**src/rtl/fifo_flex.sv**
```systemverilog
// fifo_flex: parametrised synchronous FIFO for valid/ready streams.
// Supports any depth >= 2, an occupancy count, programmable almost-full /
// almost-empty flags, synchronous flush and an optional one-entry
// registered output stage (OUT_REG=1).
//
// Ports:
//   i_clk           clock, rising edge
//   i_reset         asynchronous active-high reset
//   i_flush         synchronous flush, discards all contents
//   i_master_valid  write request
//   o_master_ready  FIFO can accept a write
//   i_master_data   write payload
//   o_slave_valid   head entry available
//   i_slave_ready   consumer accepts head
//   o_slave_data    head payload
//   o_count         entries held (array + output register)
//   o_almost_full   o_count >= AF_LEVEL
//   o_almost_empty  o_count <= AE_LEVEL
module fifo_flex #(
   parameter int D_WIDTH  = 32,
   parameter int LENGTH   = 8,
   parameter int OUT_REG  = 0,
   parameter int AF_LEVEL = LENGTH - 1,
   parameter int AE_LEVEL = 1,
   localparam int CAP     = LENGTH + OUT_REG,
   localparam int CW      = $clog2(CAP + 1)
) (
   input  logic               i_clk,
   input  logic               i_reset,
   input  logic               i_flush,
   input  logic               i_master_valid,
   output logic               o_master_ready,
   input  logic [D_WIDTH-1:0] i_master_data,
   output logic               o_slave_valid,
   input  logic               i_slave_ready,
   output logic [D_WIDTH-1:0] o_slave_data,
   output logic [CW-1:0]      o_count,
   output logic               o_almost_full,
   output logic               o_almost_empty
);

   localparam int PW = $clog2(LENGTH);
   localparam int AW = $clog2(LENGTH + 1);
   localparam logic [PW-1:0] LAST_PTR = PW'(LENGTH - 1);
   localparam logic [AW-1:0] FULL_CNT = AW'(LENGTH);
   localparam logic [CW-1:0] AF_CNT   = CW'(AF_LEVEL);
   localparam logic [CW-1:0] AE_CNT   = CW'(AE_LEVEL);

   logic [D_WIDTH-1:0] r_mem [LENGTH];
   logic [PW-1:0]      r_wr_ptr;
   logic [PW-1:0]      r_rd_ptr;
   logic [AW-1:0]      r_a_cnt;

   logic w_push;
   logic w_pop;
   logic w_arr_rd;
   logic w_ov;

   assign o_master_ready = (r_a_cnt != FULL_CNT) & ~i_flush;
   assign w_push         = i_master_valid & o_master_ready;
   assign w_pop          = o_slave_valid & i_slave_ready;

   // Storage array has no reset; only pointers and counts define contents.
   always_ff @(posedge i_clk) begin
      if (w_push)
         r_mem[r_wr_ptr] <= i_master_data;
   end

   always_ff @(posedge i_clk or posedge i_reset) begin
      if (i_reset) begin
         r_wr_ptr <= '0;
         r_rd_ptr <= '0;
         r_a_cnt  <= '0;
      end else if (i_flush) begin
         r_wr_ptr <= '0;
         r_rd_ptr <= '0;
         r_a_cnt  <= '0;
      end else begin
         if (w_push)
            r_wr_ptr <= (r_wr_ptr == LAST_PTR) ? '0 : r_wr_ptr + 1'b1;
         if (w_arr_rd)
            r_rd_ptr <= (r_rd_ptr == LAST_PTR) ? '0 : r_rd_ptr + 1'b1;
         case ({w_push, w_arr_rd})
            2'b10:   r_a_cnt <= r_a_cnt + 1'b1;
            2'b01:   r_a_cnt <= r_a_cnt - 1'b1;
            default: r_a_cnt <= r_a_cnt;
         endcase
      end
   end

   generate
      if (OUT_REG != 0) begin : g_oreg
         logic               r_ov;
         logic [D_WIDTH-1:0] r_od;

         // Refill the output register whenever it is empty or being
         // consumed; no bypass from the write port.
         assign w_arr_rd      = (r_a_cnt != '0) & (~r_ov | w_pop) & ~i_flush;
         assign w_ov          = r_ov;
         assign o_slave_valid = r_ov & ~i_flush;
         assign o_slave_data  = r_od;

         always_ff @(posedge i_clk or posedge i_reset) begin
            if (i_reset) begin
               r_ov <= 1'b0;
               r_od <= '0;
            end else if (i_flush) begin
               r_ov <= 1'b0;
            end else if (w_arr_rd) begin
               r_ov <= 1'b1;
               r_od <= r_mem[r_rd_ptr];
            end else if (w_pop) begin
               r_ov <= 1'b0;
            end
         end
      end else begin : g_fall
         assign w_arr_rd      = w_pop;
         assign w_ov          = 1'b0;
         assign o_slave_valid = (r_a_cnt != '0) & ~i_flush;
         assign o_slave_data  = r_mem[r_rd_ptr];
      end
   endgenerate

   assign o_count        = CW'(r_a_cnt) + CW'(w_ov);
   assign o_almost_full  = (o_count >= AF_CNT);
   assign o_almost_empty = (o_count <= AE_CNT);

endmodule

```
**config.mk**
```make
export PLATFORM = asap7
export DESIGN_NAME = fifo_flex
export DESIGN_NICKNAME = d
export VERILOG_FILES = /design/src/rtl/fifo_flex.sv
export SDC_FILE = /design/constraint.sdc
export NUM_CORES = 1
export LEC_CHECK = 0
export BUFFER_PORTS_ARGS = -buffer_cell BUFx2_ASAP7_75t_R
export CORE_ASPECT_RATIO = 0.6
export CORE_MARGIN = 2
export CORE_UTILIZATION = 45
export CORNER = TC
export CTS_BUF_LIST = BUFx4_ASAP7_75t_R BUFx8_ASAP7_75t_R
export CTS_CLUSTER_SIZE = 40
export DETAILED_ROUTE_END_ITERATION = 10
export PLACE_DENSITY = 0.71
export SYNTH_ARGS = -nofsm -noshare
export SYNTH_HDL_FRONTEND = slang
export SYNTH_SLANG_ARGS = --single-unit
```
**constraint.sdc**
```tcl
# times in ps, capacitances in fF
create_clock -name i_clk -period 280 [get_ports i_clk]
set_input_delay 0 -clock i_clk [delete_from_list [all_inputs] [get_ports i_clk]]
set_output_delay 0 -clock i_clk [all_outputs]
set_load 3 [all_outputs]
```
Word-level counts from Yosys, hierarchy flattened

Memory sizes are Yosys's and may differ from the RTL's.
Index checks and enable logic that the tools add are counted.

Flip-flop bits (word level): 10
Memories kept: 1
Word-level logic and storage cells: 34
Input port bits: 37
Memory bits (writable): 256

Memories:

| memory | words | bits a word | read ports | clocked after Yosys merged registers in | wr ports | RTL line | source |
|---|---|---|---|---|---|---|---|
| r_mem  | 8     | 32          | 1          | 0                                       | 1        | 49       | `logic [D_WIDTH-1:0] r_mem [LENGTH];` |

$add $sub $neg: 4
Bitwise operators: 5
Equality and inequality tests: 5
Muxes and demuxes: 10
$lt $le $gt $ge: 2
Reductions and logical operators: 4

Operator list:

| operator                                                               | number |
|---|---|
| 3-bit two-way mux                                                      | 6 |
| 4-bit one-hot mux with 2 select lines                                  | 1 |
| 3-bit by 1-bit adder with 3-bit output (second input constant)         | 2 |
| 3-bit equality test (second input constant)                            | 2 |
| 4-bit by 1-bit adder with 4-bit output (second input constant)         | 1 |
| 1-bit bitwise AND                                                      | 4 |
| 4-bit by 3-bit >= comparator with 1-bit output (second input constant) | 1 |
| 4-bit by 1-bit <= comparator with 1-bit output (second input constant) | 1 |
| 4-bit two-way mux                                                      | 1 |
| 4-bit != test (second input constant)                                  | 1 |
| 2-bit nonzero test                                                     | 2 |
| 4-bit nonzero test                                                     | 1 |
| 4-bit by 1-bit subtractor with 4-bit output (second input constant)    | 1 |
| 3-bit nonzero test                                                     | 1 |
| 2-bit by 1-bit equality test with 1-bit output (second input constant) | 1 |
| 2-bit equality test (second input constant)                            | 1 |
| 1-bit two-way mux                                                      | 2 |
| 1-bit NOT                                                              | 1 |

Logic depth before layout (Yosys ltp)

Gate-level depths: netlist of run 1.

Depth after elaboration: 6
Depth in mapped cells: 9
Gate-level depth less buffers: 5

Least setup slack after synthesis of run 1

No wires, ideal clock.

Path kind: reg2reg
From: register r_a_cnt[0]
To: memory r_mem[5][10]
Path buffers: 3
Setup time: 18.0 ps
Period minus slack after synthesis: 288.7 ps
Required time: 262.0 ps
Setup slack: -8.7 ps
Arrival: 270.8 ps
Stages on the path, launching flop included: 9
Cells stage by stage: DFFASRHQNx1 -> BUFx6f -> AND3x1 -> AO211x2 -> OR4x1 -> BUFx4f -> BUFx3 -> NAND2x1 -> OA21x2

Longest elaborated chain between the ends: 5

RTL lines:

| element                                 | RTL line | source |
|---|---|---|
| from (decl)                             | 52       | `logic [AW-1:0] r_a_cnt;` |
| from (signal assigned)                  | 84       | `2'b10: r_a_cnt <= r_a_cnt + 1'b1;` |
| from (signal assigned)                  | 85       | `2'b01: r_a_cnt <= r_a_cnt - 1'b1;` |
| from (signal assigned)                  | 86       | `default: r_a_cnt <= r_a_cnt;` |
| 4-bit != test                           | 59       | `assign o_master_ready = (r_a_cnt != FULL_CNT) & ~i_flush;` |
| 1-bit bitwise AND                       | 59       |  |
| 1-bit bitwise AND                       | 60       | `assign w_push = i_master_valid & o_master_ready;` |
| 1-bit two-way mux                       | 65       | `if (w_push)` |
| 1-bit two-way mux (not written as such) | 66       | `r_mem[r_wr_ptr] <= i_master_data;` |
| to (decl)                               | 49       |  |

Every way passes these cells.

Worst setup path after layout of run 1

From: register r_rd_ptr[1]
To: output o_slave_data[1]

Longest elaborated chain between the ends: 1

RTL lines:

| element                | RTL line | source |
|---|---|---|
| from (decl)            | 51       | `logic [PW-1:0] r_rd_ptr;` |
| from (signal assigned) | 82       | `r_rd_ptr <= (r_rd_ptr == LAST_PTR) ? '0 : r_rd_ptr + 1'b1;` |
| memory read 8 x 32 bit | --       |  |
| to (decl)              | 36       | `output logic [D_WIDTH-1:0] o_slave_data,` |

Every way passes these cells.

==> results.json, run 1 <==
{
  "die_area_um2": 589,
  "wl_m4_um": 662,
  "final_area_um2": 248,
  "wl_m2_um": 1900,
  "path_clk_slew_ps": 18,
  "cts_root_buf": "BUFx8",
  "fmaxAchievable_mhz": 2880,
  "p_leak_uw": 0.283,
  "dp_hpwl_um": 2390,
  "min_from": "i_master_data[2]",
  "clock_sinks": 266,
  "grt_usage_pct": 8.69,
  "ir_drop_mv": 6.14,
  "coreArea_um2": 399,
  "syn_inst": 1445,
  "cts-htree-levels": 1,
  "worstSetupStartpointType": "flop",
  "critPathSlowestCell": "DFFASRHQNx1",
  "finalMaxSlewViolations": 0,
  "worstMarginPinSlew_ps": 112,
  "place_ws_ps": -17.6,
  "timing.final.crit_share_pct": 124,
  "violations": "setup timing",
  "ant_nets": 0,
  "yosysUniqueCellTypes": 32,
  "arrival_ps": 348,
  "timing.rr.start": "r_a_cnt[2]",
  "wl_per_cell_um": 2.52,
  "ys_seq_area_share_pct": 42.9,
  "io_buffers": 76,
  "grt_max_degree": 47,
  "crit_type": "reg2out",
  "status": "finished with violations",
  "worstSetupStartpoint": "r_rd_ptr[1]",
  "first_global_vias": 12300,
  "m3_length_um": 2200,
  "vias_per_cell": 7.43,
  "crit_chain": "BUFx6f -> BUFx12f -> BUFx12f -> NAND2x1 -> OA211x2 -> OR3x1 -> OA21x2 -> BUFx6f",
  "max_cap_viol_count": 0,
  "hp-class": "in2reg",
  "final_net_count": 1809,
  "grt_pass1_wl_um": 6680,
  "critPathTopFamily": "buffers and inverters",
  "ys_warn_count": 1,
  "end_kind": "output port",
  "crit_path_max_fanout": 7,
  "period_needed_ps": 348,
  "fin_skew_ps": 5.07,
  "syn2layout_area_growth_pct": 35.8,
  "overflow": 0,
  "initial_core_util_pct": 45.8,
  "required_ps": 280,
  "fp.dieW_um": 30.0,
  "ios": 77,
  "path_buf_inv": 4,
  "dr.pass1.iters": 4,
  "ys_seq_elements": 266,
  "num_rows": 57,
  "cts_tree": "built",
  "num_antenna_cells": 0,
  "synthesis.area_um2": 183,
  "drt_iter0_drc": 291,
  "rrSetupSlack_ps": -40,
  "syn_avg_cell_area_um2": 0.127,
  "worstSkewPairLatency_ps": 86,
  "power.density_mw_per_mm2": 16900,
  "cpPeakStageDelay_ps": 59,
  "die_h_um": 19.6,
  "drive_gt1_share_pct": 53.4,
  "setup-violations-final": 288,
  "place_area_um2": 191,
  "cts_made_buffers": 30,
  "drc": 0,
  "final.setup.worst_slack_ps": -67.8,
  "final-hold-violation-count": 0,
  "max-slew-margin-rel_pct": 64.9,
  "num_vias": 14400,
  "rsz0062_at_grt": "yes",
  "cts_buffer_depth": 3,
  "drt-total-wl_um": 4880,
  "place_congestion": 0.549
}
-- power breakdown --
group          switching, µW  total (µW)  internal (µW)
clock network            412         965            553
logic                    621        1600            975
registers                204        1630           1430
-- cell usage in the layout, fill, tap and decap left out, types with 9 or more instances in the layout --
| master | instances |
|---|---|
| DFFHQNx1 | 256 |
| BUFx2 | 187 |
| AO21x1 | 173 |
| NOR2x2 | 144 |
| INVx1 | 141 |
| NAND2x1 | 138 |
| OA21x2 | 131 |
| OA211x2 | 99 |
| BUFx12f | 79 |
| BUFx6f | 79 |
| NAND2x2 | 57 |
| AO21x2 | 56 |
| NOR2x1 | 51 |
| BUFx8 | 41 |
| OR3x1 | 39 |
| BUFx3 | 31 |
| BUFx4f | 21 |
| DFFASRHQNx1 | 10 |
| TIEHIx1 | 10 |
| BUFx4 | 9 |
-- flip-flops by register name (all words and copies together) (netlist names) --
signal    count
r_mem       256
r_wr_ptr      3
r_a_cnt       4
r_rd_ptr      3
-- per-layer routing --
layer  part of all wire (%)  GRT usage, %
M2                       39          22.5
M3                       45          16.2
M4                       14          2.34
M5                      2.5          1.34
M6                        0             0
M7                        0             0
-- area by class of cell --
| type | instances | area, µm² |
|---|---|---|
| inverter | 143 | 6.28 |
| tie | 10 | 0.437 |
| multi-input combinational | 923 | 99.3 |
| sequential | 266 | 78.4 |
| tap | 143 | 4.17 |
| clock inverter | 5 | 0.306 |
| clock buffer | 50 | 8.09 |
| fill | 1811 | 151 |
| timing repair buffer | 398 | 51.2 |
-- cells in the mapped netlist (all sizes together) --
cell type	instances	area (µm²)
DFFASRHQN	10	3.79
BUF	113	10.7
AO211	1	0.233
OR4	4	0.408
NOR2	195	17.1
AND2	3	0.262
DFFHQN	256	74.6
AOI21	1	0.117
AO32	2	0.233
OA211	99	11.5
OR3	39	3.41
TIEHI	1	0.0437
XNOR2	2	0.321
NAND3	1	0.292
AND4	5	0.539
AO221	1	0.146
NAND2	195	17.1
OA21	131	13.4
OAI21	2	0.233
OR5	4	0.467
AO21	229	20.8
XOR2	1	0.160
INV	143	6.27
AO22	1	0.131
AND3	6	0.525
-- final timing paths --
path	cells after the start	to
setup / recovery	8	o_slave_data[1]
hold / removal	5	r_mem[2][2]
setup reg to reg	8	r_mem[5][19]
hold reg to reg	2	r_mem[7][21]
max in group asynchronous	7	r_rd_ptr[1]
min in group asynchronous	7	r_rd_ptr[0]
-- tightest hold or removal path, stage by stage --
cell and delay [ps]:
BUFx2 15, BUFx2 18, BUFx2 18, BUFx2 26, AO21x1 24
-- through the flow --
step | util [%] | total power (µW) | instances | hold slack [ps] | TNS (ps)
6_report | 62.3 | 4190 | 1938 | 1.82 | -6549
5_1_grt | 62.3 | 4300 | 1938 | -0.0370 | -8176
4_1_cts | 57.4 | 3990 | 1897 | 0.518 | -3670
3_3_place_gp | 47.9 | 2870 | 1631 | 23.2 | -744
2_1_floorplan | - | 2650 | 1454 | -0.407 | -193
3_5_place_dp | 47.9 | 2880 | 1631 | 24.4 | -1162
-- cell families (layout without fill, tap and decap cells) --
kind of cell / Yosys count / after routing / share of synthesized area [%]
XOR/XNOR: 3 / 3 / 0.263
flip-flops: 266 / 266 / 42.9
AO/OA/AOI/OAI: 467 / 467 / 25.6
other: 1 / 10 / 0.0239
buffers and inverters: 256 / 596 / 9.30
AND/OR/NAND/NOR: 452 / 453 / 21.9
-- what timing repair did --
action	4_1_cts	5_1_grt
hold buffers	139	2
gates cloned	47	29
setup buffers	26	15
hold endpoints to repair	276	3
pin swaps	7	19
gates resized for setup	251	287
setup endpoints to repair	231	292
(Power assumes the default switching activity.)
==> inputs of run 2 (changes only) <==
- CORE_UTILIZATION: 45 -> 50
- PLACE_DENSITY: 0.71 -> 0.74
- RECOVER_POWER: default -> 100
- clock period: 280 -> 350 ps (I/O delays scaled with it)
==> results.json, run 2 (synthesis results as in run 1) <==
{
  "status": "finished with violations",
  "violations": "setup timing",
  "cts_buffer_depth": 3,
  "drt-total-wl_um": 3770,
  "ir_drop_mv": 4.51,
  "rsz0062_at_grt": "yes",
  "regMostFlops": "r_mem",
  "drive_gt1_share_pct": 38.5,
  "end_kind": "flop",
  "die_h_um": 18.8,
  "path_buf_inv": 2,
  "use_m2_pct": 21.3,
  "top_regs": "r_mem (256), r_a_cnt (4)",
  "timing.final.crit_share_pct": 102,
  "num_antenna_cells": 0,
  "crit_path_max_fanout": 47,
  "drc": 0,
  "ios": 77,
  "finalMaxSlewViolations": 0,
  "fp.dieW_um": 28.7,
  "arrival_ps": 436,
  "p_leak_uw": 0.201,
  "largest_register_ffs": 256,
  "combPwrFrac_pct": 36.0,
  "dp_hpwl_um": 2140,
  "layout_common_cells": "DFFHQNx1 (256), BUFx2 (231), NOR2x1 (195)",
  "required_ps": 429,
  "dr.pass1.iters": 4,
  "final.setup.worst_slack_ps": -7.28,
  "grt_max_degree": 51,
  "io_buffers": 76,
  "initial_core_util_pct": 50.9,
  "clock_sinks": 266,
  "place_ws_ps": 19.7,
  "power.density_mw_per_mm2": 14700,
  "pwr-share-clk_pct": 23.7,
  "die_area_um2": 540,
  "cts_root_buf": "BUFx8",
  "crit_chain": "NAND3x2 -> OA211x2 -> AND4x1 -> BUFx10 -> NOR2x1 -> AO21x1 -> BUFx2",
  "cpPeakStageDelay_ps": 81,
  "drt_iter0_drc": 248,
  "final_common_cell": "DFFHQNx1",
  "crit_type": "reg2reg",
  "grt_usage_pct": 8.03,
  "wl_per_cell_um": 2.09,
  "place_congestion": 0.549,
  "grt_pass1_wl_um": 5910,
  "grt_util_m3_pct": 14.9,
  "final_area_um2": 212,
  "tns_ps": -23.5,
  "path_clk_slew_ps": 17,
  "vias_per_cell": 7.25,
  "num_vias": 13100,
  "grt.busiest_layer": "M2",
  "critPathSlowestCell": "DFFASRHQNx1",
  "cts_made_buffers": 29,
  "ant_nets": 0,
  "final-hold-violation-count": 0,
  "setup-violations-final": 13,
  "seqPwrFrac_pct": 40.3,
  "cts_tree": "built",
  "final_net_count": 1710,
  "coreArea_um2": 359,
  "worstSkewPairLatency_ps": 86,
  "fin_skew_ps": 6.26,
  "fmaxAchievable_mhz": 2800,
  "intPower_uw": 2230,
  "period_needed_ps": 357,
  "first_global_vias": 11800,
  "hp-class": "in2reg",
  "place_area_um2": 186,
  "worstSetupStartpointType": "flop",
  "max-slew-margin-rel_pct": 46.0,
  "switchingPower_uw": 895,
  "critPathTopFamily": "simple AND/OR/NAND/NOR gates",
  "switching_share_pct": 28.6,
  "syn2layout_area_growth_pct": 16.0,
  "gr-usage-m4_pct": 1.84,
  "max_cap_viol_count": 0,
  "num_rows": 54,
  "overflow": 0,
  "worstMarginPinSlew_ps": 173,
  "cts-htree-levels": 1
}
==> run 2: cell count changes in the layout (fill, tap and decap cells not counted), sizes merged <==
cell and change:
INV +1, OR4 -1, BUF -100
==> run 2: layout make-up <==
type	count	area, µm²
tie cells	10	0.437
fillers	1841	147
multi-input cells	922	87.4
flip-flops and latches	266	78.4
well taps	108	3.15
inverters	143	6.27
clock buffers	47	7.71
clock inverters	6	0.350
repair buffers	301	28.4
==> run 2: power by group through the flow <==
stage	registers [µW]	logic, µW	clock network (µW)
after CTS	1260	1050	746
after floorplan	1270	846	0
after detailed placement	1290	982	0
after global routing	1270	1180	777
after global placement	1290	976	0
final	1260	1130	740
==> run 2: worst paths after layout <==
kind | from | to | slack [ps] | cells past startpoint
worst max-delay path | r_a_cnt[2] | r_mem[0][14] | -7 | 7
worst min-delay path | i_master_data[22] | r_mem[4][22] | 2 | 5
worst max register to register | r_a_cnt[2] | r_mem[0][14] | -7 | 7
worst min register to register | r_mem[7][29] | r_mem[7][29] | 66 | 2
max in group asynchronous | i_reset | r_wr_ptr[1] | 320 | 7
min in group asynchronous | i_reset | r_rd_ptr[1] | 9 | 7
==> run 2: through the flow <==
stage / hold slack [ps] / instances / power (µW) / utilization (%)
2_1_floorplan: -0.407 / 1454 / 2120 / -
3_3_place_gp: 26.0 / 1560 / 2270 / 51.8
3_5_place_dp: 26.1 / 1560 / 2270 / 51.8
4_1_cts: 0.107 / 1789 / 3060 / 58.0
5_1_grt: 0.358 / 1803 / 3230 / 59.1
6_report: 2.28 / 1803 / 3130 / 59.1
==> run 2: tightest hold or removal path, stage by stage <==
cell	delay, ps
BUFx2	15
BUFx2	17
BUFx2	17
BUFx2	25
AO21x1	24
==> run 2: timing repair <==
item / in CTS / in global routing
pin swaps: 1 / 4
setup buffers: 4 / 4
gates resized for setup: 33 / 71
hold endpoints to repair: 276 / 5
hold buffers: 165 / 4
gates cloned: 7 / 7
setup endpoints to repair: 30 / 65
==> run 2: layer usage <==
metal / part of all wire [%] / wire length, µm
M7: 0 / 0
M6: 0 / 0
M5: 2.0 / 76
M4: 11 / 413
M3: 44 / 1660
M2: 43 / 1630
==> inputs of run 3 (changes only) <==
- CORE_MARGIN: 2 -> default
- PLACE_DENSITY: 0.74 -> 0.69
==> results.json, run 3 (synthesis results as in run 1) <==
{
  "min_path_cells": 5,
  "grt_pass1_wl_um": 5650,
  "vias_per_cell": 7.17,
  "drive_gt1_share_pct": 38.0,
  "initial_core_util_pct": 50.9,
  "io_buffers": 76,
  "ant_nets": 0,
  "worstHoldEndpoint": "r_mem[4][15]",
  "wl_m2_um": 1640,
  "drt-total-wl_um": 3620,
  "cts_buffer_depth": 3,
  "dp_hpwl_um": 2000,
  "violations": "setup timing",
  "place_congestion": 0.532,
  "path_clk_slew_ps": 16,
  "num_rows": 54,
  "cts_tree": "built",
  "design_power_total_uw": 3040,
  "final-hold-violation-count": 0,
  "coreArea_um2": 359,
  "crit_path_max_fanout": 48,
  "max_cap_viol_count": 0,
  "rsz0062_at_grt": "yes",
  "m3_length_um": 1580,
  "dr.pass1.iters": 4,
  "setup-violations-final": 3,
  "r2r-end": "r_mem[6][15]",
  "worstMarginPinSlew_ps": 138,
  "overflow": 0,
  "cts_root_buf": "BUFx8",
  "largest_register_ffs": 256,
  "power.density_mw_per_mm2": 14500,
  "worstSkewPairLatency_ps": 83,
  "p_leak_uw": 0.195,
  "wl_per_cell_um": 2.02,
  "max-slew-margin-rel_pct": 56.9,
  "fmaxAchievable_mhz": 2790,
  "syn2layout_area_growth_pct": 14.6,
  "hp-class": "in2reg",
  "num_vias": 12800,
  "die_h_um": 16.8,
  "die_area_um2": 449,
  "arrival_ps": 436,
  "cts-htree-levels": 1,
  "min_from": "i_master_data[15]",
  "period_needed_ps": 359,
  "wl_m4_um": 322,
  "timing.final.crit_share_pct": 102,
  "timing.rr.start": "r_a_cnt[2]",
  "ir_drop_mv": 3.80,
  "reg2regPathDepth": 7,
  "cts_made_buffers": 29,
  "grt_usage_pct": 9.47,
  "end_kind": "flop",
  "drc": 0,
  "final_net_count": 1704,
  "grt_max_degree": 66,
  "finalMaxSlewViolations": 0,
  "required_ps": 428,
  "final_common_cell": "DFFHQNx1",
  "num_antenna_cells": 0,
  "first_global_vias": 11500,
  "regMostFlops": "r_mem",
  "drt_iter0_drc": 246,
  "status": "finished with violations",
  "top_regs": "r_mem (256), r_a_cnt (4)",
  "rrSetupSlack_ps": -9,
  "ios": 77,
  "tns_ps": -14.0,
  "fin_skew_ps": 4.27,
  "crit_type": "reg2reg",
  "worstSetupStartpointType": "flop",
  "clock_sinks": 266,
  "fp.dieW_um": 26.7,
  "final.setup.worst_slack_ps": -8.51,
  "layout_common_cells": "DFFHQNx1 (256), BUFx2 (237), NOR2x1 (195)"
}
-- run 3: cell count changes in the layout (fill, tap and decap cells not counted), moves of 2 or more --
cell / change
BUFx4: +9
BUFx6f: -15
BUFx8: -9
BUFx2: +6
BUFx12f: -2
INVx2: -6
BUFx10: +5
-- run 3: how the worst max path moves through the flow --
stage / from / endpoint / slack, ps / cells past startpoint
floorplan: r_a_cnt[0] / r_mem[5][10] / 61 / 8
global placement: r_a_cnt[2] / r_mem[5][19] / 31 / 6
detailed placement: r_a_cnt[2] / r_mem[2][21] / 27 / 5
CTS: r_rd_ptr[1] / o_slave_data[4] / -2 / 6
global route: r_rd_ptr[1] / o_slave_data[3] / -7 / 7
finish: r_a_cnt[2] / r_mem[6][15] / -9 / 7
-- run 3: through the flow --
step / hold slack (ps) / setup WS, ps / cells / util (%) / area [µm²]
after detailed placement: 26.0 / 27.4 / 1560 / 51.8 / 186
after CTS: 0.0603 / -1.67 / 1777 / 57.3 / 206
after floorplan: -0.407 / 61.3 / 1454 / - / 183
after global placement: 25.7 / 31.1 / 1560 / 51.8 / 186
final: 2.76 / -8.51 / 1790 / 58.4 / 210
after global routing: 0.261 / -7.49 / 1790 / 58.4 / 210
-- run 3: area by class of cell --
type / instances / area, µm²
inverters: 143 / 6.27
repair buffers: 295 / 26.7
tie cells: 10 / 0.437
flip-flops and latches: 266 / 78.4
clock buffers: 46 / 7.03
well taps: 108 / 3.15
fillers: 1878 / 150
multi-input cells: 922 / 87.5
-- run 3: where the power goes --
group	leakage (µW)	switching, µW	internal [µW]
Combinational	0.128	446	653
Clock	0.00931	300	378
Sequential	0.0583	121	1140
-- run 3: timing repair --
action                                  4_1_cts  5_1_grt
pin swaps                                     0       19
setup buffers                                 2        7
hold buffers                                168        1
hold endpoints to repair                    276        2
endpoints found under the setup margin       32       56
gates resized for setup                      18       59
cloned                                        1        6
-- run 3: critical path, stage by stage, from the launching register on --
cell and delay [ps]:
DFFASRHQNx1 80, NAND3x2 34, OA211x2 51, AND4x1 43
BUFx10 36, NOR2x1 24, AO21x1 26, BUFx2 19
-- run 3: per-layer routing --
metal | part of all wire, % | track usage, % | up-vias
M5 | 2.0 | 1.33 | 0
M3 | 44 | 17.6 | 592
M4 | 8.9 | 1.97 | 90
M1 | - | - | 5174
M7 | 0 | 0 | -
M6 | 0 | 0 | 0
M2 | 45 | 25.4 | 6974
